Note: the PDK is modified. The flow below ran on ASAP7 with modified .lib files, in which the cells' delays, pin capacitances and power were randomly rescaled. The results are therefore not those of the original ASAP7. The other PDK files (.lef, .gds, wire RC) are unchanged.

<file path="src/rtl/dft_frame_scheduler_if.sv">
// Bus bundle of the DFT frame scheduler: HPS CSR slave, writer buffer
// handshake, memory reader trigger and the reader source monitor tap.
interface dft_frame_scheduler_if;
    logic [1:0]  csr_address;
    logic        csr_write;
    logic [31:0] csr_writedata;
    logic        csr_read;
    logic [31:0] csr_readdata;
    logic [1:0]  buffer_full;
    logic [1:0]  buffer_release;
    logic        reader_trigger;
    logic        reader_bank;
    logic        mon_valid;
    logic        mon_ready;
    logic        mon_eop;
    logic        irq;

    modport master (
        output csr_address, csr_write, csr_writedata, csr_read,
        output buffer_full, mon_valid, mon_ready, mon_eop,
        input  csr_readdata, buffer_release, reader_trigger, reader_bank, irq
    );

    modport slave (
        input  csr_address, csr_write, csr_writedata, csr_read,
        input  buffer_full, mon_valid, mon_ready, mon_eop,
        output csr_readdata, buffer_release, reader_trigger, reader_bank, irq
    );
endinterface

</file>
<file path="src/rtl/dft_frame_scheduler.sv">
// Ping-pong bank scheduler for the DFT memory reader: arbitrates full banks,
// triggers one reader frame per bank, checks frame length/timeout, releases banks.
module dft_frame_scheduler #(
    parameter int FRAME_LEN      = 8192,
    parameter int TIMEOUT_CYCLES = 1048576,
    parameter int CNT_W          = 21
) (
    input  logic                   clk,
    input  logic                   rst,
    dft_frame_scheduler_if.slave   bus
);

    typedef enum logic [1:0] {
        S_IDLE    = 2'd0,
        S_ARM     = 2'd1,
        S_STREAM  = 2'd2,
        S_RELEASE = 2'd3
    } state_t;

    localparam logic [CNT_W-1:0] FRAME_LEN_C = CNT_W'(FRAME_LEN);
    localparam logic [CNT_W-1:0] TIMEOUT_C   = CNT_W'(TIMEOUT_CYCLES);

    state_t            state_r;
    logic [1:0]        pending_r;
    logic              ptr_r;
    logic              reader_bank_r;
    logic              trigger_r;
    logic [1:0]        release_r;
    logic              enable_r;
    logic              single_r;
    logic              overrun_r;
    logic              len_err_r;
    logic              timeout_r;
    logic              irq_en_r;
    logic              irq_pend_r;
    logic              irq_r;
    logic              frame_err_r;
    logic [31:0]       frame_count_r;
    logic [CNT_W-1:0]  beat_cnt_r;
    logic [CNT_W-1:0]  tmo_cnt_r;
    logic [31:0]       readdata_r;

    logic              beat_s;
    logic              ctrl_wr_s;
    logic              irq_wr_s;
    logic              clr_err_s;
    logic              reading_s;
    logic              sel_bank_s;
    logic              start_s;
    logic [1:0]        drop_s;
    logic [1:0]        arm_mask_s;
    logic [1:0]        pending_nxt_s;
    logic [CNT_W-1:0]  beat_inc_s;
    logic [CNT_W-1:0]  tmo_inc_s;
    logic              eop_s;
    logic              len_bad_s;
    logic              tmo_hit_s;
    logic              overrun_nxt_s;
    logic              len_err_nxt_s;
    logic              timeout_nxt_s;
    logic              irq_en_nxt_s;
    logic              irq_pend_nxt_s;
    logic              enable_nxt_s;
    logic              single_nxt_s;
    logic [31:0]       rd_mux_s;

    // Next-state terms for pending bits, sticky errors, CSR fields and readback
    always_comb begin
        beat_s     = bus.mon_valid & bus.mon_ready;
        ctrl_wr_s  = bus.csr_write && (bus.csr_address == 2'd0);
        irq_wr_s   = bus.csr_write && (bus.csr_address == 2'd3);
        clr_err_s  = ctrl_wr_s && bus.csr_writedata[2];
        reading_s  = (state_r == S_ARM) || (state_r == S_STREAM);
        sel_bank_s = (pending_r == 2'b11) ? ptr_r : pending_r[1];
        start_s    = (state_r == S_IDLE) && enable_r && (pending_r != 2'b00)
                     && !(overrun_r || len_err_r || timeout_r);
        // The bank under release is already free, so a refill pulse is accepted
        drop_s[0]  = bus.buffer_full[0] && (pending_r[0] || (reading_s && (reader_bank_r == 1'b0)));
        drop_s[1]  = bus.buffer_full[1] && (pending_r[1] || (reading_s && (reader_bank_r == 1'b1)));
        arm_mask_s = start_s ? (sel_bank_s ? 2'b10 : 2'b01) : 2'b00;
        pending_nxt_s = (pending_r | (bus.buffer_full & ~drop_s)) & ~arm_mask_s;

        beat_inc_s = beat_cnt_r + CNT_W'(1);
        tmo_inc_s  = tmo_cnt_r + CNT_W'(1);
        eop_s      = (state_r == S_STREAM) && beat_s && bus.mon_eop;
        len_bad_s  = eop_s && (beat_inc_s != FRAME_LEN_C);
        tmo_hit_s  = (state_r == S_STREAM) && !eop_s && (tmo_inc_s >= TIMEOUT_C);

        // A set in the same cycle as CLR_ERR keeps the error
        overrun_nxt_s  = (drop_s != 2'b00) || (overrun_r && !clr_err_s);
        len_err_nxt_s  = len_bad_s || (len_err_r && !clr_err_s);
        timeout_nxt_s  = tmo_hit_s || (timeout_r && !clr_err_s);
        irq_en_nxt_s   = irq_wr_s ? bus.csr_writedata[0] : irq_en_r;
        irq_pend_nxt_s = (state_r == S_RELEASE) || (irq_pend_r && !(irq_wr_s && bus.csr_writedata[1]));
        single_nxt_s   = ctrl_wr_s ? bus.csr_writedata[1] : single_r;
        enable_nxt_s   = (ctrl_wr_s ? bus.csr_writedata[0] : enable_r)
                         && !((state_r == S_RELEASE) && single_r);

        case (bus.csr_address)
            2'd0:    rd_mux_s = {30'd0, single_r, enable_r};
            2'd1:    rd_mux_s = {24'd0, irq_pend_r, timeout_r, len_err_r, overrun_r,
                                 pending_r, reader_bank_r, (state_r != S_IDLE)};
            2'd2:    rd_mux_s = frame_count_r;
            2'd3:    rd_mux_s = {30'd0, irq_pend_r, irq_en_r};
            default: rd_mux_s = 32'd0;
        endcase
    end

    // Frame FSM with all CSR state and registered outputs
    always_ff @(posedge clk) begin
        if (rst) begin
            state_r       <= S_IDLE;
            pending_r     <= 2'b00;
            ptr_r         <= 1'b0;
            reader_bank_r <= 1'b0;
            trigger_r     <= 1'b0;
            release_r     <= 2'b00;
            enable_r      <= 1'b0;
            single_r      <= 1'b0;
            overrun_r     <= 1'b0;
            len_err_r     <= 1'b0;
            timeout_r     <= 1'b0;
            irq_en_r      <= 1'b0;
            irq_pend_r    <= 1'b0;
            irq_r         <= 1'b0;
            frame_err_r   <= 1'b0;
            frame_count_r <= 32'd0;
            beat_cnt_r    <= '0;
            tmo_cnt_r     <= '0;
            readdata_r    <= 32'd0;
        end else begin
            trigger_r  <= 1'b0;
            release_r  <= 2'b00;
            pending_r  <= pending_nxt_s;
            overrun_r  <= overrun_nxt_s;
            len_err_r  <= len_err_nxt_s;
            timeout_r  <= timeout_nxt_s;
            irq_en_r   <= irq_en_nxt_s;
            irq_pend_r <= irq_pend_nxt_s;
            irq_r      <= irq_en_nxt_s & irq_pend_nxt_s;
            enable_r   <= enable_nxt_s;
            single_r   <= single_nxt_s;
            if (bus.csr_read) begin
                readdata_r <= rd_mux_s;
            end

            case (state_r)
                S_IDLE: begin
                    if (start_s) begin
                        state_r       <= S_ARM;
                        reader_bank_r <= sel_bank_s;
                        trigger_r     <= 1'b1;
                        beat_cnt_r    <= '0;
                        tmo_cnt_r     <= '0;
                        frame_err_r   <= 1'b0;
                    end
                end
                S_ARM: begin
                    // The trigger cycle already counts toward the timeout
                    state_r   <= S_STREAM;
                    tmo_cnt_r <= tmo_inc_s;
                end
                S_STREAM: begin
                    tmo_cnt_r <= tmo_inc_s;
                    if (beat_s) begin
                        beat_cnt_r <= beat_inc_s;
                    end
                    if (eop_s || tmo_hit_s) begin
                        state_r     <= S_RELEASE;
                        release_r   <= reader_bank_r ? 2'b10 : 2'b01;
                        frame_err_r <= frame_err_r || len_bad_s || tmo_hit_s;
                    end
                end
                S_RELEASE: begin
                    state_r <= S_IDLE;
                    ptr_r   <= ~reader_bank_r;
                    if (!frame_err_r) begin
                        frame_count_r <= frame_count_r + 32'd1;
                    end
                end
                default: begin
                    state_r <= S_IDLE;
                end
            endcase
        end
    end

    assign bus.csr_readdata   = readdata_r;
    assign bus.buffer_release = release_r;
    assign bus.reader_trigger = trigger_r;
    assign bus.reader_bank    = reader_bank_r;
    assign bus.irq            = irq_r;

endmodule
</file>
<file path="src/flat_wrapper.sv">
// flat-port wrapper written by rule: the top's interface ports become plain ports
module dft_frame_scheduler_flat 
#(
    parameter int FRAME_LEN      = 8192,
    parameter int TIMEOUT_CYCLES = 1048576,
    parameter int CNT_W          = 21
)
  (clk, rst, bus_csr_address, bus_csr_write, bus_csr_writedata, bus_csr_read, bus_buffer_full, bus_mon_valid, bus_mon_ready, bus_mon_eop, bus_csr_readdata, bus_buffer_release, bus_reader_trigger, bus_reader_bank, bus_irq);
  dft_frame_scheduler_if bus_i ();
  input  logic clk;
  input  logic rst;
  input wire logic [$bits(bus_i.csr_address)-1:0] bus_csr_address;
  input wire logic [$bits(bus_i.csr_write)-1:0] bus_csr_write;
  input wire logic [$bits(bus_i.csr_writedata)-1:0] bus_csr_writedata;
  input wire logic [$bits(bus_i.csr_read)-1:0] bus_csr_read;
  input wire logic [$bits(bus_i.buffer_full)-1:0] bus_buffer_full;
  input wire logic [$bits(bus_i.mon_valid)-1:0] bus_mon_valid;
  input wire logic [$bits(bus_i.mon_ready)-1:0] bus_mon_ready;
  input wire logic [$bits(bus_i.mon_eop)-1:0] bus_mon_eop;
  output wire logic [$bits(bus_i.csr_readdata)-1:0] bus_csr_readdata;
  output wire logic [$bits(bus_i.buffer_release)-1:0] bus_buffer_release;
  output wire logic [$bits(bus_i.reader_trigger)-1:0] bus_reader_trigger;
  output wire logic [$bits(bus_i.reader_bank)-1:0] bus_reader_bank;
  output wire logic [$bits(bus_i.irq)-1:0] bus_irq;
  assign bus_i.csr_address = bus_csr_address;
  assign bus_i.csr_write = bus_csr_write;
  assign bus_i.csr_writedata = bus_csr_writedata;
  assign bus_i.csr_read = bus_csr_read;
  assign bus_i.buffer_full = bus_buffer_full;
  assign bus_i.mon_valid = bus_mon_valid;
  assign bus_i.mon_ready = bus_mon_ready;
  assign bus_i.mon_eop = bus_mon_eop;
  assign bus_csr_readdata = bus_i.csr_readdata;
  assign bus_buffer_release = bus_i.buffer_release;
  assign bus_reader_trigger = bus_i.reader_trigger;
  assign bus_reader_bank = bus_i.reader_bank;
  assign bus_irq = bus_i.irq;
  dft_frame_scheduler #(.FRAME_LEN(FRAME_LEN), .TIMEOUT_CYCLES(TIMEOUT_CYCLES), .CNT_W(CNT_W)) u_core (.clk(clk), .rst(rst), .bus(bus_i));
endmodule
</file>
<file path="config.mk">
export PLATFORM = asap7
export DESIGN_NAME = dft_frame_scheduler_flat
export DESIGN_NICKNAME = d
export VERILOG_FILES = /design/src/rtl/dft_frame_scheduler_if.sv /design/src/rtl/dft_frame_scheduler.sv /design/src/flat_wrapper.sv
export SDC_FILE = /design/constraint.sdc
export NUM_CORES = 1
export LEC_CHECK = 0
export ABC_AREA = 0
export BC_NLDM_LIB_FILES = /design/modified/asap7sc7p5t_AO_RVT_FF_nldm_211120.lib /design/modified/asap7sc7p5t_INVBUF_RVT_FF_nldm_220122.lib /design/modified/asap7sc7p5t_OA_RVT_FF_nldm_211120.lib /design/modified/asap7sc7p5t_SIMPLE_RVT_FF_nldm_211120.lib /design/modified/asap7sc7p5t_SEQ_RVT_FF_nldm_220123.lib
export BUFFER_PORTS_ARGS = -buffer_cell BUFx4_ASAP7_75t_R
export CORE_MARGIN = 1.5
export CORE_UTILIZATION = 45
export CORNER = BC
export DETAILED_ROUTE_END_ITERATION = 6
export GPL_TIMING_DRIVEN = 0
export PLACE_DENSITY = 0.66
export RECOVER_POWER = 100
export SETUP_SLACK_MARGIN = 15.0
export SLEW_MARGIN = 40
export SYNTH_ARGS = -nofsm -noshare
export SYNTH_HDL_FRONTEND = slang
export SYNTH_SLANG_ARGS = --single-unit
</file>
<file path="constraint.sdc">
# times in ps, capacitances in fF
create_clock -name clk -period 370 [get_ports clk]
set_input_delay 0 -clock clk [delete_from_list [all_inputs] [get_ports clk]]
set_output_delay 0 -clock clk [all_outputs]
set_load 2 [all_outputs]
</file>
<file path="asap7_excerpts/config.mk">
# Some lines of asap7/config.mk
# The design's config.mk overrides what is set with ?=.
export DONT_USE_CELLS          = *x1p*_ASAP7* *xp*_ASAP7*
export DONT_USE_CELLS          += SDF* ICG*
export IO_PLACER_H             ?= M4
export IO_PLACER_V             ?= M5
export PLACE_DENSITY ?= 0.60
export MIN_ROUTING_LAYER       ?= M2
export MIN_CLK_ROUTING_LAYER   ?= M4
export MAX_ROUTING_LAYER       ?= M7
</file>
<file path="asap7_excerpts/tech.lef">
# Some lines of asap7/lef/asap7_tech_1x_201209.lef
LAYER M1
  TYPE ROUTING ;
  DIRECTION VERTICAL ;
  PITCH 0.036 ;
  WIDTH 0.018 ;
END M1
LAYER M2
  TYPE ROUTING ;
  DIRECTION HORIZONTAL ;
  WIDTH 0.018 ;
  PITCH 0.045 0.036 ;
END M2
LAYER M3
  TYPE ROUTING ;
  DIRECTION VERTICAL ;
  PITCH 0.036 ;
  WIDTH 0.018 ;
END M3
LAYER M4
  TYPE ROUTING ;
  DIRECTION HORIZONTAL ;
  PITCH 0.048 ;
  WIDTH 0.024 ;
END M4
LAYER M5
  TYPE ROUTING ;
  DIRECTION VERTICAL ;
  PITCH 0.048 ;
  WIDTH 0.024 ;
END M5
LAYER M6
  TYPE ROUTING ;
  DIRECTION HORIZONTAL ;
  PITCH 0.064 ;
  WIDTH 0.032 ;
END M6
LAYER M7
  TYPE ROUTING ;
  DIRECTION VERTICAL ;
  PITCH 0.064 ;
  WIDTH 0.032 ;
  TYPE ROUTING ;
  DIRECTION VERTICAL ;
END M7
# Some lines of asap7/lef/asap7sc7p5t_28_R_1x_220121a.lef
SITE asap7sc7p5t
  CLASS CORE ;
  SIZE 0.054 BY 0.270 ;
END asap7sc7p5t
</file>
<file path="asap7_excerpts/setRC.tcl">
# Some lines of asap7/setRC.tcl
# kohm/um and fF/um, for estimates until the routed wires are extracted.
set_layer_rc -layer M2 -resistance 4.62311E-02 -capacitance 1.84542E-01
set_layer_rc -layer M3 -resistance 3.63251E-02 -capacitance 1.53955E-01
set_layer_rc -layer M4 -resistance 2.03083E-02 -capacitance 1.89434E-01
set_layer_rc -layer M5 -resistance 1.93005E-02 -capacitance 1.71593E-01
set_layer_rc -layer M6 -resistance 1.18619E-02 -capacitance 1.76146E-01
set_layer_rc -layer M7 -resistance 1.25311E-02 -capacitance 1.47030E-01
set_wire_rc -signal -resistance 3.23151E-02 -capacitance 1.73323E-01
set_wire_rc -clock -resistance 5.13971E-02 -capacitance 1.44549E-01
</file>
<file path="asap7_excerpts/modified/cells.lib">
/* modified .lib (not the original values) */
/* Excerpt of the modified library that the flow read. It holds, for a selection of cell families,
   the type with the most total area after synthesis (run 1). Some cells of the worst setup path
   after layout (run 1) are included. Some of that path's arcs have their delay table, with only the
   index points near the path's slews and loads. The other tables are samples, cut to their first
   index points. Units and nominal conditions, the same in each file, are given once. Other cells,
   attributes and tables are omitted. */
/* /design/modified/asap7sc7p5t_AO_RVT_FF_nldm_211120.lib (modified) */
library (asap7sc7p5t_AO_RVT_FF_nldm_211120) {
  delay_model : table_lookup;
  capacitive_load_unit (1,ff);
  leakage_power_unit : "1pW";
  time_unit : "1ps";
  voltage_unit : "1V";
  nom_voltage : 0.77;
  lu_table_template (delay_template_7x7_x1) {
    variable_1 : input_net_transition;
    variable_2 : total_output_net_capacitance;
  }
  cell (AO21x1_ASAP7_75t_R) {
    area : 0.08748;
    leakage_power () {
      value : 89.3965;
    }
    pin (Y) {
      direction : output;
      function : "(A1 * A2) + (B)";
    }
    pin (A1) {
      direction : input;
      capacitance : 0.527007;
    }
    pin (A2) {
      direction : input;
      capacitance : 0.539047;
    }
    pin (B) {
      direction : input;
      capacitance : 0.539294;
    }
  }
  cell (AOI21x1_ASAP7_75t_R) {
    area : 0.11664;
    pin (Y) {
      direction : output;
      function : "(!A1 * !B) + (!A2 * !B)";
      timing () {
        related_pin : "A1";
        timing_sense : negative_unate;
        timing_type : combinational;
        cell_fall (delay_template_7x7_x1) {
          index_1 ("10, 20");
          index_2 ("0.36, 0.72");
          values ( \
            "8.7381, 9.9204", \
            "10.8909, 12.3781" \
          );
        }
      }
    }
    pin (A1) {
      direction : input;
      capacitance : 1.05382;
    }
    pin (A2) {
      direction : input;
      capacitance : 0.926304;
    }
    pin (B) {
      direction : input;
      capacitance : 1.05538;
    }
  }
}
/* /design/modified/asap7sc7p5t_INVBUF_RVT_FF_nldm_220122.lib (modified) */
library (asap7sc7p5t_INVBUF_RVT_FF_nldm_211120) {
  lu_table_template (delay_template_7x7_x1) {
    variable_1 : input_net_transition;
    variable_2 : total_output_net_capacitance;
  }
  cell (BUFx2_ASAP7_75t_R) {
    area : 0.0729;
    leakage_power () {
      value : 168.738;
    }
    pin (Y) {
      direction : output;
      function : "A";
      timing () {
        related_pin : "A";
        timing_sense : positive_unate;
        timing_type : combinational;
        cell_fall (delay_template_7x7_x1) {
          index_1 ("10, 20, 40");
          index_2 ("2.88, 5.76");
          values ( \
            "26.2126, 31.9676", \
            "30.9767, 36.7358", \
            "38.4002, 44.3557" \
          );
        }
      }
    }
    pin (A) {
      direction : input;
      capacitance : 0.502027;
    }
  }
  cell (BUFx6f_ASAP7_75t_R) {
    area : 0.1458;
    pin (Y) {
      direction : output;
      function : "A";
      timing () {
        related_pin : "A";
        timing_sense : positive_unate;
        timing_type : combinational;
        cell_fall (delay_template_7x7_x1) {
          index_1 ("20, 40, 80");
          index_2 ("2.88, 5.76, 11.52");
          values ( \
            "24.9897, 27.4887, 31.6084", \
            "31.6991, 34.3368, 38.6475", \
            "41.1104, 43.9786, 48.6146" \
          );
        }
      }
    }
    pin (A) {
      direction : input;
      capacitance : 1.15985;
    }
  }
  cell (INVx1_ASAP7_75t_R) {
    area : 0.04374;
    leakage_power () {
      value : 45.9888;
    }
    pin (Y) {
      direction : output;
      function : "!A";
      timing () {
        related_pin : "A";
        timing_sense : negative_unate;
        timing_type : combinational;
        cell_rise (delay_template_7x7_x1) {
          index_1 ("5, 10");
          index_2 ("0.72, 1.44");
          values ( \
            "9.93576, 13.7137", \
            "12.7632, 16.9308" \
          );
        }
      }
    }
    pin (A) {
      direction : input;
      capacitance : 0.74525;
    }
  }
}
/* /design/modified/asap7sc7p5t_OA_RVT_FF_nldm_211120.lib (modified) */
library (asap7sc7p5t_OA_RVT_FF_nldm_211120) {
  lu_table_template (delay_template_7x7_x1) {
    variable_1 : input_net_transition;
    variable_2 : total_output_net_capacitance;
  }
  power_lut_template (power_template_7x7_x1) {
    variable_1 : input_transition_time;
    variable_2 : total_output_net_capacitance;
  }
  cell (OAI22x1_ASAP7_75t_R) {
    area : 0.1458;
    leakage_power () {
      value : 205.333;
    }
    pin (Y) {
      direction : output;
      function : "(!A1 * !A2) + (!B1 * !B2)";
      timing () {
        related_pin : "A1";
        timing_sense : negative_unate;
        timing_type : combinational;
        cell_rise (delay_template_7x7_x1) {
          index_1 ("5, 10, 20");
          index_2 ("0.72, 1.44");
          values ( \
            "14.6811, 18.6039", \
            "16.8491, 20.7605", \
            "20.0226, 24.646" \
          );
        }
      }
      internal_power () {
        related_pin : "B2";
        when : "(!A1 * A2 * !B1)";
        rise_power (power_template_7x7_x1) {
          index_1 ("5, 10, 20");
          index_2 ("0.72, 1.44");
          values ( \
            "0.378069, 0.379073", \
            "0.37159, 0.3719", \
            "0.370421, 0.371173" \
          );
        }
      }
    }
    pin (A1) {
      direction : input;
      capacitance : 1.17369;
    }
    pin (A2) {
      direction : input;
      capacitance : 1.30849;
    }
    pin (B1) {
      direction : input;
      capacitance : 1.0823;
    }
    pin (B2) {
      direction : input;
      capacitance : 1.22427;
    }
  }
}
/* /design/modified/asap7sc7p5t_SIMPLE_RVT_FF_nldm_211120.lib (modified) */
library (asap7sc7p5t_SIMPLE_RVT_FF_nldm_250407) {
  lu_table_template (delay_template_7x7) {
    variable_1 : input_net_transition;
    variable_2 : total_output_net_capacitance;
  }
  power_lut_template (power_template_7x7) {
    variable_1 : input_transition_time;
    variable_2 : total_output_net_capacitance;
  }
  cell (AND2x2_ASAP7_75t_R) {
    area : 0.08748;
    cell_leakage_power : 107.84;
    leakage_power () {
      value : 107.84;
    }
    pin (Y) {
      direction : output;
      function : "(A * B)";
      timing () {
        related_pin : "A";
        timing_sense : positive_unate;
        timing_type : combinational;
        cell_fall (delay_template_7x7) {
          index_1 ("40, 80");
          index_2 ("1.44, 2.88");
          values ( \
            "50.414, 55.1516", \
            "65.4054, 70.5383" \
          );
        }
      }
      internal_power () {
        related_pin : "B";
        rise_power (power_template_7x7) {
          index_1 ("5, 10, 20");
          index_2 ("1.44, 2.88");
          values ( \
            "0.386908, 0.399828", \
            "0.381057, 0.392351", \
            "0.373695, 0.38068" \
          );
        }
      }
    }
    pin (A) {
      direction : input;
      capacitance : 0.548561;
    }
    pin (B) {
      direction : input;
      capacitance : 0.559701;
    }
  }
  cell (NAND2x1_ASAP7_75t_R) {
    area : 0.08748;
    cell_leakage_power : 156.269;
    leakage_power () {
      value : 156.269;
    }
    pin (Y) {
      direction : output;
      function : "(!A) + (!B)";
      timing () {
        related_pin : "B";
        timing_sense : negative_unate;
        timing_type : combinational;
        cell_rise (delay_template_7x7) {
          index_1 ("10, 20, 40, 80");
          index_2 ("1.44, 2.88, 5.76");
          values ( \
            "18.742, 26.2525, 40.8798", \
            "24.2676, 32.6305, 47.2848", \
            "32.1111, 43.0899, 60.2655", \
            "43.6008, 57.9931, 80.7287" \
          );
        }
      }
    }
    pin (A) {
      direction : input;
      capacitance : 0.798445;
    }
    pin (B) {
      direction : input;
      capacitance : 0.799607;
    }
  }
  cell (NOR2x1_ASAP7_75t_R) {
    area : 0.08748;
    cell_leakage_power : 86.6998;
    leakage_power () {
      value : 86.6998;
    }
    pin (Y) {
      direction : output;
      function : "(!A * !B)";
      timing () {
        related_pin : "A";
        timing_sense : negative_unate;
        timing_type : combinational;
        cell_rise (delay_template_7x7) {
          index_1 ("5, 10");
          index_2 ("0.72, 1.44");
          values ( \
            "10.1594, 12.9879", \
            "11.9842, 14.903" \
          );
        }
      }
    }
    pin (A) {
      direction : input;
      capacitance : 0.926024;
    }
    pin (B) {
      direction : input;
      capacitance : 0.938561;
    }
  }
  cell (OR4x1_ASAP7_75t_R) {
    area : 0.10206;
    cell_leakage_power : 127.02;
    leakage_power () {
      value : 127.02;
    }
    pin (Y) {
      direction : output;
      function : "(A) + (B) + (C) + (D)";
    }
    pin (A) {
      direction : input;
      capacitance : 0.610945;
    }
    pin (B) {
      direction : input;
      capacitance : 0.57069;
    }
    pin (C) {
      direction : input;
      capacitance : 0.569471;
    }
    pin (D) {
      direction : input;
      capacitance : 0.586312;
    }
  }
  cell (OR5x2_ASAP7_75t_R) {
    area : 0.13122;
    pin (Y) {
      direction : output;
      function : "(A) + (B) + (C) + (D) + (E)";
      timing () {
        related_pin : "C";
        timing_sense : positive_unate;
        timing_type : combinational;
        cell_fall (delay_template_7x7) {
          index_1 ("10, 20");
          index_2 ("5.76, 11.52, 23.04");
          values ( \
            "52.4457, 62.7033, 79.9836", \
            "54.4264, 64.6614, 81.9792" \
          );
        }
      }
    }
    pin (A) {
      direction : input;
      capacitance : 0.527555;
    }
    pin (B) {
      direction : input;
      capacitance : 0.485965;
    }
    pin (C) {
      direction : input;
      capacitance : 0.484115;
    }
    pin (D) {
      direction : input;
      capacitance : 0.484;
    }
    pin (E) {
      direction : input;
      capacitance : 0.523035;
    }
  }
  cell (XOR2x2_ASAP7_75t_R) {
    area : 0.16038;
    cell_leakage_power : 304.4;
    leakage_power () {
      value : 304.4;
    }
    pin (Y) {
      direction : output;
      function : "(A * !B) + (!A * B)";
      timing () {
        related_pin : "A";
        timing_sense : non_unate;
        timing_type : combinational;
        cell_rise (delay_template_7x7) {
          index_1 ("5, 10, 20");
          index_2 ("1.44, 2.88");
          values ( \
            "34.7369, 38.6246", \
            "36.9435, 40.8373", \
            "40.781, 44.6781" \
          );
        }
      }
    }
    pin (A) {
      direction : input;
      capacitance : 0.766786;
    }
    pin (B) {
      direction : input;
      capacitance : 0.83294;
    }
  }
}
/* /design/modified/asap7sc7p5t_SEQ_RVT_FF_nldm_220123.lib (modified) */
library (asap7sc7p5t_SEQ_RVT_FF_nldm_220123) {
  lu_table_template (delay_template_7x7) {
    variable_1 : input_net_transition;
    variable_2 : total_output_net_capacitance;
  }
  power_lut_template (passive_power_template_7x1) {
    variable_1 : input_transition_time;
  }
  cell (DFFHQNx1_ASAP7_75t_R) {
    area : 0.2916;
    leakage_power () {
      value : 156.726;
    }
    pin (QN) {
      direction : output;
      function : "IQN";
    }
    pin (CLK) {
      direction : input;
      capacitance : 0.459369;
      internal_power () {
        when : "(!D * !QN)";
        fall_power (passive_power_template_7x1) {
          index_1 ("5, 10");
          values ( \
            "0.547454, 0.543034" \
          );
        }
      }
    }
    pin (D) {
      direction : input;
      capacitance : 0.546788;
    }
    ff (IQN,IQNN) {
      clocked_on : "CLK";
      next_state : "!D";
    }
  }
  cell (DFFHQNx2_ASAP7_75t_R) {
    area : 0.30618;
    pin (QN) {
      direction : output;
      function : "IQN";
      timing () {
        related_pin : "CLK";
        timing_sense : non_unate;
        timing_type : rising_edge;
        cell_fall (delay_template_7x7) {
          index_1 ("10, 20");
          index_2 ("2.88, 5.76");
          values ( \
            "83.3333, 95.272", \
            "88.3356, 100.273" \
          );
        }
      }
    }
    pin (CLK) {
      direction : input;
      capacitance : 0.459324;
    }
    pin (D) {
      direction : input;
      capacitance : 0.546967;
    }
    ff (IQN,IQNN) {
      clocked_on : "CLK";
      next_state : "!D";
    }
  }
}
</file>
The following results are with the modified .lib, not the original.
* Word level (Yosys, flattened, before mapping) *
Index checks and enable logic that the tools add are counted.

word-level totals
  bits in registers = 124
  latch bits = 0
  RAM bits = 0
  ROM bits = 0
  memories = 0

operators by class
  add/sub/neg operators = 3
  multipliers = 0
  divide/modulo/power cells = 0
  $lt $le $gt $ge = 1
  eq/ne operators = 11
  shifts and indexed selects = 0
  mux-type cells = 18
  bitwise logic cells = 12
  reductions and logical operators = 55

operators with widths
  kind                   count
  $pmux 32 s4            1
  $pmux 21 s2            2
  $add 21x1->21 const B  2
  $mux 21                2
  $add 32x1->32 const B  1
  $logic_and 1x1->1      22
  $ge 21x21->1 const B   1
  $ne 21x14->1 const B   1
  $logic_or 1x1->1       12
  $eq 2x2->1 const B     5
  $mux 2                 5
  $reduce_bool 2->1      5
  $pmux 2 s4             1
  $reduce_and 2->1       4
  $mux 1                 6
  $reduce_and 3->1       2
  $logic_not 1->1        5
  $not 1->1              5
  $and 2x2->2            2
  $eq 2x1->1 const B     2
  $logic_not 2->1        2
  $ne 2x1->1 const B     2
  $not 2->2              2
  $reduce_or 2->1        2
  5 further kinds        6

* Longest topological paths before layout *
Gate-level depths: netlist (run 1).

  depth in word-level cells = 9
  mapped depth = 9
  gate-level depth less buffers = 5

* Worst setup path after synthesis (run 1) *
OpenSTA, ideal clock, no wires.

  path type = reg2reg
  start point = register u_core.pending_r[0]
  end point = register u_core.tmo_cnt_r[12]
  library setup time = 27.8 ps
  arrival = 328.2 ps
  data required time = 342.2 ps
  slack = 14.0 ps
  stages on the path, launching flop included = 6
  path buffers = 0
  clock period less this slack = 356.0 ps
  path through = DFFHQNx1 -> NAND2x1 -> AND5x2 -> OA211x2 -> XNOR2x2 -> AND2x4

on the way
  longest elaborated chain between the ends = 5

ends and longest elaborated chain
  element                     line                        text
  start: declaration          dft_frame_scheduler.sv:24   logic [1:0] pending_r;
  start signal: assignment    dft_frame_scheduler.sv:134  pending_r <= pending_nxt_s;
  $reduce_bool 2->1           dft_frame_scheduler.sv:75   start_s = (state_r == S_IDLE) && enable_r && (pending_r != 2'b00)
  $logic_and 1x1->1           dft_frame_scheduler.sv:75
  $logic_and 1x1->1           dft_frame_scheduler.sv:76   && !(overrun_r || len_err_r || timeout_r);
  $ne 2x1->1 (no line)        --
  $reduce_and 2->1 (no line)  --
  end signal: assignment      dft_frame_scheduler.sv:161  tmo_cnt_r <= tmo_inc_s;
  end signal: assignment      dft_frame_scheduler.sv:164  tmo_cnt_r <= tmo_inc_s;
  end: declaration            dft_frame_scheduler.sv:40   logic [CNT_W-1:0] tmo_cnt_r;

No other way between the ends.
A chain may end at the register's enable or synchronous reset.

* Final worst setup path (run 1) *
  start point = register u_core.pending_r[0]
  end point = register u_core.beat_cnt_r[14]

on the way
  longest elaborated chain between the ends = 5

ends and longest elaborated chain
  element                     line                        text
  $reduce_bool 2->1           dft_frame_scheduler.sv:75
  $logic_and 1x1->1           dft_frame_scheduler.sv:75
  $logic_and 1x1->1           dft_frame_scheduler.sv:76
  $ne 2x1->1 (no line)        --
  $reduce_and 3->1 (no line)  --
  end signal: assignment      dft_frame_scheduler.sv:166  beat_cnt_r <= beat_inc_s;
  end: declaration            dft_frame_scheduler.sv:39   logic [CNT_W-1:0] beat_cnt_r;

No other way between the ends.

* Use of the excerpt's cells after synthesis (run 1) *
instances and area
  library cell      count  area (µm²)
  DFFHQNx1          124    36.158
  AND2x2            61     5.336
  OAI22x1           24     3.499
  XOR2x2            21     3.368
  INVx1             73     3.193
  AO21x1            36     3.149
  OR4x1             29     2.960
  NAND2x1           25     2.187
  BUFx2             25     1.822
  AOI21x1           15     1.750
  NOR2x1            16     1.400
  BUFx6f            5      0.729
  other types (26)  191    21.389
  total             645    86.941

* Worst setup path after layout (run 1), arc by arc *
Loads are pin plus wire capacitance. Wire resistance can move a delay away from a plain table lookup.

start of the path
  path type = reg2reg
  launch clock arrival = 92.2 ps

arc by arc
  library cell  pins       transitions   input wire delay (ps)  input slew (ps)  load capacitance (fF)  arc delay (ps)
  DFFHQNx2      CLK -> QN  rise -> fall  0.0                    17.8             4.00                   91.7
  AND2x2        A -> Y     fall -> fall  0.3                    45.1             0.60                   49.5
  OR5x2         C -> Y     fall -> fall  0.0                    13.2             6.24                   53.4
  BUFx6f        A -> Y     fall -> fall  1.3                    31.4             4.91                   30.3
  BUFx2         A -> Y     fall -> fall  0.2                    13.4             4.78                   31.2
  NAND2x1       B -> Y     fall -> rise  0.2                    24.3             1.96                   29.1
  BUFx3         A -> Y     rise -> rise  0.1                    40.2             2.28                   30.9
  AO21x1        A1 -> Y    rise -> rise  0.4                    13.7             1.18                   19.5
  AOI21x1       A1 -> Y    rise -> fall  0.1                    14.0             0.59                   10.4

at the end point
  arrival = 441.2 ps
  data required time = 455.6 ps
  slack = 14.4 ps

The following results are with the modified .lib, not the original.
==> summary.txt, run 1 <==
Power
  • Total chip power: 0.000941 W
  • Leakage: 101 nW
  • VDD IR max: 0.00283 V
  • Power per cell area: 9090 nW/um^2

Setup path
  • R2R depth: 8
  • R2r endpoint: u_core.beat_cnt_r[14]
  • Arr. time, crit path: 441 ps
  • CP Capture Type: flop
  • Reg2reg start: u_core.pending_r[0]
  • FF-to-FF setup slack: 14 ps
  • CP Launch Type: flop
  • CP max FO: 6
  • Worst Path Required: 456 ps
  • Crit Path Class: flop to flop

Hold path
  • Hold Path End: u_core.irq_pend_r
  • Hold path depth: 6
  • Min-Delay Path Class: primary input to flop
  • Hold_sp: bus_csr_writedata[1]

Layout
  • Area growth from synthesis to layout: 19.0%
  • Final Non-Filler Cells: 864
  • Final #Nets: 792
  • Layout Utilization: 54.1%
  • Fill count: 978
  • Ant. Diodes: 0
  • Share of layout cells above drive strength 1: 40.7%
  • Design area: 103 sq um

Yosys
  • Post-Syn Area: 86.9 sq um
  • Syn avg cell area: 0.135 sq um
  • Yosys top cell area share: 41.6%
  • Ys flop type: DFFHQNx1
  • Async S/R FF share, synth: 0%
  • Area leader, netlist: DFFHQNx1
  • Synth Instances: 645
  • Post-synth cell types: 38
  • Mapped Nets: 688
  • Ranking of synthesized cells by area: DFFHQNx1, AND2x2, OAI22x1
  • Seq/Total Area, Yosys: 41.6%
  • Synth Register Bits: 124
  • Ys Warns: 1

Timing
  • Tcrit/Tclk final: 96.1%
  • Setup Skew: 5.42 ps
  • RSZ-0062 raised after global routing: true
  • Minimum clock period: 356 ps
  • Final Hold Viols: 0
  • F_max: 2810 MHz
  • Final setup viols: 0
  • Worst slew pin tran: 76.4 ps
  • Max Slew Vio Count: 0
  • Relative slew slack: 76.1%
  • Worst setup margin: 14.4 ps

Detailed routing
  • Detailed Routing Iterations Pass 1: 4
  • Initial DRC count: 85
  • Via-to-Cell Ratio: 6.93
  • Post-route ant nets: 0
  • Via count: 5987
  • Routed WL per cell: 1.92 um
  • Final wirelength: 1.66 mm
  • DR DRC count: 0

Status
  • Status: finished clean

Placed design
  • # port buffers: 47
  • Placed cells: 794
  • Area after DPL: 94.7 sq um
  • Post-detail-place hpwl: 1.22 mm
  • Pre-CTS setup slack: -17.1 ps
  • RePlAce Congestion: 0.549

Die
  • Die Span Y: 16.9 um
  • Initial Util: 45.5%
  • # IOs: 80
  • Core Box Area: 191 sq um
  • # rows: 51
  • Die W: 16.9 um
  • Die Area: 286 sq um

GRT
  • Overall Global Routing Usage: 7.22%
  • Vias in the first global route: 5796
  • Largest net degree at the start of global routing: 17
  • Global route overflow: 0
  • First-pass GRT wire length: 2.71 mm

Clock network
  • Root Driver: BUFx4
  • Clock sinks: 124
  • CTS tree: built
  • Max clock buf depth: 2
  • Cts bufs inserted: 17
  • H-tree levels: 4
  • Clock transition at path regs: 18 ps
  • Clock Latency Late Sink: 93 ps

Flow run
  • Maxcap violations: 0
==> area by class of cell <==
type	count	area (sq um)	share of cell area [%]
clock inverter	12	1.06	1.03
buffer	36	3.12	3.02
sequential	124	36.2	35.0
timing repair buffer	86	7.71	7.45
tap	102	2.97	2.87
inverter	73	3.19	3.09
multi-input combinational	411	44.5	43.0
clock buffer	20	4.68	4.52
==> cells in the final DEF (no fill, tap or decap), types with 10 or more instances in the layout <==
master	netlist	routed
XOR2x2	21	21
OAI21x1	28	28
OR2x2	15	15
AO21x1	36	36
AOI21x1	15	15
OR3x1	31	31
OR4x1	29	29
NAND2x1	25	23
OR5x1	11	10
AND3x1	33	33
OAI22x1	24	24
BUFx10	0	16
INVx1	73	73
BUFx4	0	49
NOR2x1	16	16
AND2x2	61	61
OA211x2	18	18
OA21x2	10	10
DFFHQNx1	124	122
BUFx2	25	61
==> report_power, final <==
group,switching [W],total (W),internal (W)
Combinational,0.0000328,0.0000533,0.0000204
Sequential,0.00000334,0.000384,0.000380
Clock,0.000228,0.000504,0.000275
Total,0.000265,0.000941,0.000676
==> worst max-delay path by stage <==
stage                         from                    end  slack, ps  cells after the start
2_1_floorplan  u_core.pending_r[0]   u_core.tmo_cnt_r[12]         16                      5
6_report       u_core.pending_r[0]  u_core.beat_cnt_r[14]         14                      8
4_1_cts          u_core.state_r[1]   u_core.tmo_cnt_r[14]         15                      6
5_1_grt        u_core.pending_r[0]  u_core.beat_cnt_r[14]          7                      8
3_3_place_gp   u_core.pending_r[0]   u_core.tmo_cnt_r[12]        -17                      5
3_5_place_dp   u_core.pending_r[0]   u_core.tmo_cnt_r[12]        -17                      5
==> cells in the mapped netlist, types with 21 or more instances <==
cell and n:
AO21x1 36, AND3x1 33, INVx1 73, OR4x1 29, DFFHQNx1 124, OR3x1 31, OAI22x1 24, NAND2x1 25
OAI21x1 28, AND2x2 61, XOR2x2 21, BUFx2 25
==> repair_timing <==
| action | in CTS | in global routing |
|---|---|---|
| hold buffers | 25 | 0 |
| setup endpoints to repair | 36 | 5 |
| cloned | 0 | 0 |
| pin swaps | 3 | 5 |
| resized for setup | 10 | 7 |
| hold endpoints to repair | 39 | 0 |
| setup buffers | 10 | 4 |
==> per-layer routing <==
metal | GRT usage, % | routed length, um | vias up
M6 | 0 | 0 | 0
M4 | 1.87 | 104 | 60
M3 | 15.5 | 857 | 266
M1 | - | - | 2433
M5 | 2.30 | 49 | 0
M7 | 0 | 0 | -
M2 | 15.2 | 650 | 3228
==> critical path, stage by stage, from the launching register on <==
cell and delay (ps):
DFFHQNx2 92, AND2x2 50, OR5x2 53, BUFx6f 30
BUFx2 31, NAND2x1 29, BUFx3 31, AO21x1 20
AOI21x1 10
==> per-stage QoR <==
step                setup TNS (ps)  hold slack, ps
finish                           0            3.68
global route                     0           0.536
CTS                              0           0.435
detailed placement            -200            36.2
global placement              -184            34.6
floorplan                        0            2.21
==> logic make-up (layout without fill, tap and decap cells) <==
group	after synthesis	count (layout)	share of synthesized area, %
simple gates	233	233	25.1
compound gates	150	150	20.8
flops	124	124	41.6
buf+inv	110	227	7.35
xor+xnor	28	28	5.17
==> state kept, by name (all words and copies together) (netlist names), 2 cells and up <==
signal                     cells
u_core.bus.csr_readdata       32
u_core.tmo_cnt_r              21
u_core.bus.buffer_release      2
u_core.frame_count_r          32
u_core.pending_r               2
u_core.beat_cnt_r             21
u_core.state_r                 2
No activity file was read; power rests on OpenSTA's default activity.
==> inputs of run 2 (changes only) <==
- REMOVE_ABC_BUFFERS: default -> 1
The following results are with the modified .lib, not the original.
==> run 2 against run 1 <==
Against the previous run:
- flip-flop and latch count unchanged
- highest routed layer unchanged
- combinational power increased by 5.1%
- sequential power about the same
- clock power decreased by 1%
- fmax decreased by 0.70%
- global-route usage decreased by 0.12 points
- critical path type unchanged
==> summary.txt, run 2 (same netlist as run 1, synthesis figures left out) <==
Status
  • Status: finished clean

Clock network
  • Clock sinks: 124 (unchanged)
  • Max clock buf depth: 2 (unchanged)
  • CTS tree: built
  • Root Driver: BUFx4
  • Clock transition at path regs: 18 ps (about the same)
  • H-tree levels: 4 (unchanged)
  • Cts bufs inserted: 17 (unchanged)
  • Clock Latency Late Sink: 93 ps (about the same)

Timing
  • Relative slew slack: 24.8% (-51 points)
  • Max Slew Vio Count: 0 (unchanged)
  • RSZ-0062 raised after global routing: true
  • Final setup viols: 0 (unchanged)
  • F_max: 2790 MHz (-0.70%)
  • Tcrit/Tclk final: 96.8% (+0.67 points)
  • Setup Skew: 5.43 ps (+0.00532 ps)
  • Final Hold Viols: 0 (unchanged)
  • Worst slew pin tran: 241 ps (+164 ps)
  • Minimum clock period: 358 ps (+2.49 ps)

Layout
  • Final #Nets: 777 (-1.9%)
  • Most frequent cells in the layout: DFFHQNx1, INVx1, AND2x2
  • Share of layout cells above drive strength 1: 40.2% (-0.52 points)
  • Area growth from synthesis to layout: 19.0% (about the same)
  • Ant. Diodes: 0 (unchanged)
  • Most common cell after layout, fill and taps aside: DFFHQNx1
  • Final Non-Filler Cells: 849 (-1.7%)
  • Layout Utilization: 54.1% (about the same)

Die
  • Die Span Y: 16.9 um (unchanged)
  • # rows: 51 (unchanged)
  • Core Box Area: 191 sq um (unchanged)
  • Die Area: 286 sq um (unchanged)
  • Die W: 16.9 um (unchanged)
  • # IOs: 80 (unchanged)
  • Initial Util: 45.5% (unchanged)

Setup path
  • Arr. time, crit path: 427 ps (-14 ps)
  • Worst Path Required: 439 ps (-16 ps)
  • CP Capture Type: flop
  • CP Launch Type: flop
  • FF-to-FF setup slack: 12 ps (-2 ps)
  • Reg2reg start: u_core.state_r[0]
  • Crit Path Class: flop to flop
  • R2R depth: 7 (-1)
  • R2r endpoint: u_core.frame_count_r[26]
  • CP max FO: 10 (+4)
  • Crit path from: u_core.state_r[0]
  • CP Capture Point: u_core.frame_count_r[26]

Placed design
  • Placed cells: 763 (-3.9%)
  • RePlAce Congestion: 0.540 (-1.6%)
  • Post-detail-place hpwl: 1.10 mm (-9.5%)
  • # port buffers: 50 (+6.4%)

Flow run
  • Maxcap violations: 0 (unchanged)

Detailed routing
  • Final wirelength: 1.62 mm (-2.6%)
  • Detailed Routing Iterations Pass 1: 3 (-1)
  • DR DRC count: 0 (unchanged)
  • Via-to-Cell Ratio: 6.89 (-0.61%)
  • Initial DRC count: 174 (+100%)
  • Routed WL per cell: 1.90 um (-0.93%)
  • Via count: 5847 (-2.3%)
  • Post-route ant nets: 0 (unchanged)

GRT
  • Largest net degree at the start of global routing: 31 (+14)
  • Overall Global Routing Usage: 7.10% (-0.12 points)
  • Vias in the first global route: 5687 (-1.9%)
  • Global route overflow: 0 (unchanged)
  • First-pass GRT wire length: 2.67 mm (-1.2%)

Power
  • Total chip power: 0.000939 W (-0.20%)
  • Power per cell area: 9070 nW/um^2 (-0.21%)
  • Leakage: 101 nW (-0.19%)
  • VDD IR max: 0.00322 V (+14%)

Hold path
  • Hold path depth: 4 (-2)
  • Min-Delay Path Class: primary input to flop
## run 2: cell types whose count changed in the layout (fill, tap and decap cells not counted), moves of 2 or more
cell      change
AND2x4        +2
BUFx4         +2
AND2x2        -2
DFFHQNx1      -2
BUFx16f       +2
BUFx6f        -2
DFFHQNx2      +2
BUFx3         +4
INVx2         +2
BUFx2        -23
## run 2: final cells by class
class,count,area (sq um)
timing repair buffer,106,10.3
sequential,124,36.2
fill,964,87.6
clock inverter,12,1.04
inverter,73,3.22
tap,102,2.97
multi-input combinational,412,45.0
clock buffer,20,4.68
## run 2: worst max-delay path: stages, from the launching register on
cell	delay [ps]
DFFHQNx2	85
BUFx6f	32
OR2x2	31
OR5x2	54
OR3x1	37
BUFx2	30
OAI21x1	18
AND3x1	42
## run 2: per-layer routing
metal	vias up	wire (um)	part of all wire, %	track usage, %
M7	-	0	0	0
M6	0	0	0	0
M5	0	44	2.7	2.00
M4	54	90	5.6	2.04
M3	206	829	51	14.8
M2	3184	652	40	15.5
M1	2403	-	-	-
## run 2: stage by stage
stage	worst slack [ps]	setup TNS (ps)	hold slack, ps	area [sq um]
after global routing	6.37	0	2.56	103
after detailed placement	-101	-1610	39.5	92.8
after global placement	-334	-20672	37.9	91.8
after floorplan	-118	-2578	-11.6	83.7
after CTS	15.1	0	0.890	103
final	11.9	0	4.84	103
## run 2: worst min path at each step
stage	from	to	slack (ps)
after floorplan	rst	u_core.beat_cnt_r[14]	-12
after global placement	rst	u_core.beat_cnt_r[14]	38
after detailed placement	rst	u_core.beat_cnt_r[14]	39
after CTS	bus_csr_writedata[2]	u_core.len_err_r	0.9
after global routing	bus_csr_writedata[2]	u_core.len_err_r	3
final	bus_csr_writedata[2]	u_core.len_err_r	5
## run 2: repair_timing
| item | 4_1_cts | 5_1_grt |
|---|---|---|
| gates resized for setup | 15 | 6 |
| endpoints found under the hold margin | 29 | 0 |
| hold buffers | 25 | 0 |
| gates cloned | 1 | 0 |
| pin swaps | 5 | 10 |
| setup endpoints to repair | 47 | 20 |
| setup buffers | 19 | 9 |
## run 2: power by group
part	internal, W	switching [W]	total, W	leakage, nW
registers	0.000381	0.00000321	0.000384	21.4
logic	0.0000228	0.0000331	0.0000560	69.4
clock network	0.000274	0.000225	0.000499	9.96
total	0.000678	0.000261	0.000939	101
==> inputs of run 3 (changes only) <==
- CORE_ASPECT_RATIO: default -> 1.1
The following results are with the modified .lib, not the original.
==> run 3 against run 2 <==
Against the previous run:
- non-clock buffer count is 7 lower
- clock skew is 0.77 ps lower
- combinational power is 2% lower
- largest cell class unchanged
- fmax is 0.32% higher
==> summary.txt, run 3 (same netlist as run 1, synthesis figures left out) <==
Status
  • Status: finished clean

Detailed routing
  • Initial DRC count: 149 (-14%)
  • Via count: 5915 (+1.2%)
  • Via-to-Cell Ratio: 6.98 (+1.3%)
  • M3 WL post-DR: 846 um (+2.1%)
  • M4 wire length: 122 um (+36%)
  • Detailed Routing Iterations Pass 1: 2 (-1)
  • WL M2: 642 um (-1.5%)
  • Post-route ant nets: 0 (unchanged)
  • Routed WL per cell: 1.94 um (+2.0%)
  • DR DRC count: 0 (unchanged)
  • Final wirelength: 1.65 mm (+1.9%)

Die
  • Die Area: 286 sq um (about the same)
  • Die W: 16.3 um (-3.8%)
  • # rows: 53 (+3.9%)
  • Die Span Y: 17.6 um (+4.0%)
  • Initial Util: 45.9% (+0.43 points)
  • Core Box Area: 189 sq um (-0.93%)
  • # IOs: 80 (unchanged)

Setup path
  • R2R depth: 6 (-1)
  • CP max FO: 8 (-2)
  • CP Launch Type: flop
  • Crit Path Class: flop to flop
  • CP peak stage delay: 93 ps (+8 ps)
  • FF-to-FF setup slack: 13 ps (about the same)
  • CP Cell Sequence: BUFx2 -> NAND2x1 -> OR5x2 -> AND2x4 -> OAI21x1 -> AND3x1
  • Arr. time, crit path: 428 ps (about the same)
  • CP Capture Type: flop
  • Worst Path Required: 441 ps (about the same)
  • Crit-path slowest cell: DFFHQNx1

Layout
  • Fill count: 949 (-1.6%)
  • Ant. Diodes: 0 (unchanged)
  • Final #Nets: 773 (-0.51%)
  • Most frequent cells in the layout: DFFHQNx1, INVx1, AND2x2
  • Design area: 103 sq um (-0.70%)
  • Multi-input logic area: 45.4 sq um (+0.78%)
  • Sequential standard cell area: 36.2 sq um (about the same)
  • Area growth from synthesis to layout: 18.2%
  • Most common cell after layout, fill and taps aside: DFFHQNx1
  • Final Non-Filler Cells: 848 (-0.12%)
  • Share of layout cells above drive strength 1: 39.5% (-0.67 points)
  • Layout Utilization: 54.3% (+0.12 points)

Clock network
  • H-tree levels: 4 (unchanged)
  • Cts bufs inserted: 17 (unchanged)
  • Clock transition at path regs: 16 ps (about the same)
  • Clock sinks: 124 (unchanged)
  • Root Driver: BUFx4
  • CTS tree: built
  • Max clock buf depth: 2 (unchanged)
  • Clock Latency Late Sink: 92 ps (about the same)

GRT
  • Largest net degree at the start of global routing: 31 (unchanged)
  • Overall Global Routing Usage: 6.84% (-0.26 points)
  • Global route overflow: 0 (unchanged)
  • First-pass GRT wire length: 2.56 mm (-4.1%)
  • Vias in the first global route: 5520 (-2.9%)

Power
  • Power per cell area: 8690 nW/um^2 (-4.2%)
  • Leakage: 99.1 nW (-1.7%)
  • Total chip power: 0.000893 W (-4.9%)
  • VDD IR max: 0.00303 V (-5.8%)

Placed design
  • RePlAce Congestion: 0.537 (-0.56%)
  • Area after DPL: 92.7 sq um (about the same)
  • # port buffers: 50 (unchanged)
  • Placed cells: 767 (+0.52%)
  • Post-detail-place hpwl: 1.09 mm (-1.2%)

Flow run
  • Maxcap violations: 0 (unchanged)

Timing
  • Max Slew Vio Count: 0 (unchanged)
  • Tcrit/Tclk final: 96.5% (-0.31 points)
  • RSZ-0062 raised after global routing: true
  • F_max: 2800 MHz (+0.32%)
  • Setup Skew: 4.66 ps (-0.767 ps)
  • Final setup viols: 0 (unchanged)
  • Final Hold Viols: 0 (unchanged)
  • Minimum clock period: 357 ps (-1.13 ps)
  • Worst slew pin tran: 245 ps (+4.38 ps)
  • Relative slew slack: 23.5% (-1.4 points)

Hold path
  • Min-Delay Path Class: primary input to flop
  • Hold path depth: 5 (+1)
==> run 3: layout make-up <==
class / instances / area share (%)
Multi-Input combinational cell: 415 / 44.2
Clock inverter: 4 / 0.241
Clock buffer: 27 / 4.91
Inverter: 73 / 3.15
Sequential cell: 124 / 35.2
Timing Repair Buffer: 99 / 9.31
Tap cell: 106 / 3.01
==> run 3: path summary, 6_finish.rpt <==
check	end	from
max	u_core.beat_cnt_r[1]	u_core.state_r[1]
min	u_core.pending_r[1]	bus_buffer_full[1]
max reg2reg	u_core.beat_cnt_r[1]	u_core.state_r[1]
min reg2reg	u_core.tmo_cnt_r[8]	u_core.tmo_cnt_r[8]
==> run 3: critical path, delay by kind of cell, from the launching register on <==
family,cells,cell delay [ps]
buffers and inverters,1,37
flip-flops,1,93
AND/OR/NAND/NOR,4,179
AO/OA/AOI/OAI,1,21
==> run 3: through the flow <==
step           hold WS [ps]  TNS, ps  setup WS [ps]
2_1_floorplan         -11.6    -2578           -118
5_1_grt               0.420        0           5.08
3_3_place_gp           38.8   -20789           -332
3_5_place_dp           40.1    -1541          -96.3
6_report               1.24        0           13.0
4_1_cts               0.457        0           15.2
==> run 3: metal layers <==
| metal | part of all wire, % | global-route usage [%] | up-vias |
|---|---|---|---|
| M5 | 2.2 | 2.14 | 0 |
| M2 | 39 | 14.7 | 3204 |
| M7 | 0 | 0 | - |
| M3 | 51 | 14.2 | 268 |
| M4 | 7.4 | 2.19 | 39 |
| M6 | 0 | 0 | 0 |
| M1 | - | - | 2404 |
==> run 3: repair_timing <==
action                                  4_1_cts  5_1_grt
gates cloned                                  1        3
hold buffers                                 21        0
endpoints found under the setup margin       50       34
hold endpoints to repair                     27        0
resized for setup                            16        1
pin swaps                                     6        8
setup buffers                                11       14
==> run 3: report_power, final <==
| part | internal, W | switching [W] |
|---|---|---|
| registers | 0.000381 | 0.00000343 |
| logic | 0.0000219 | 0.0000329 |
| clock network | 0.000265 | 0.000188 |
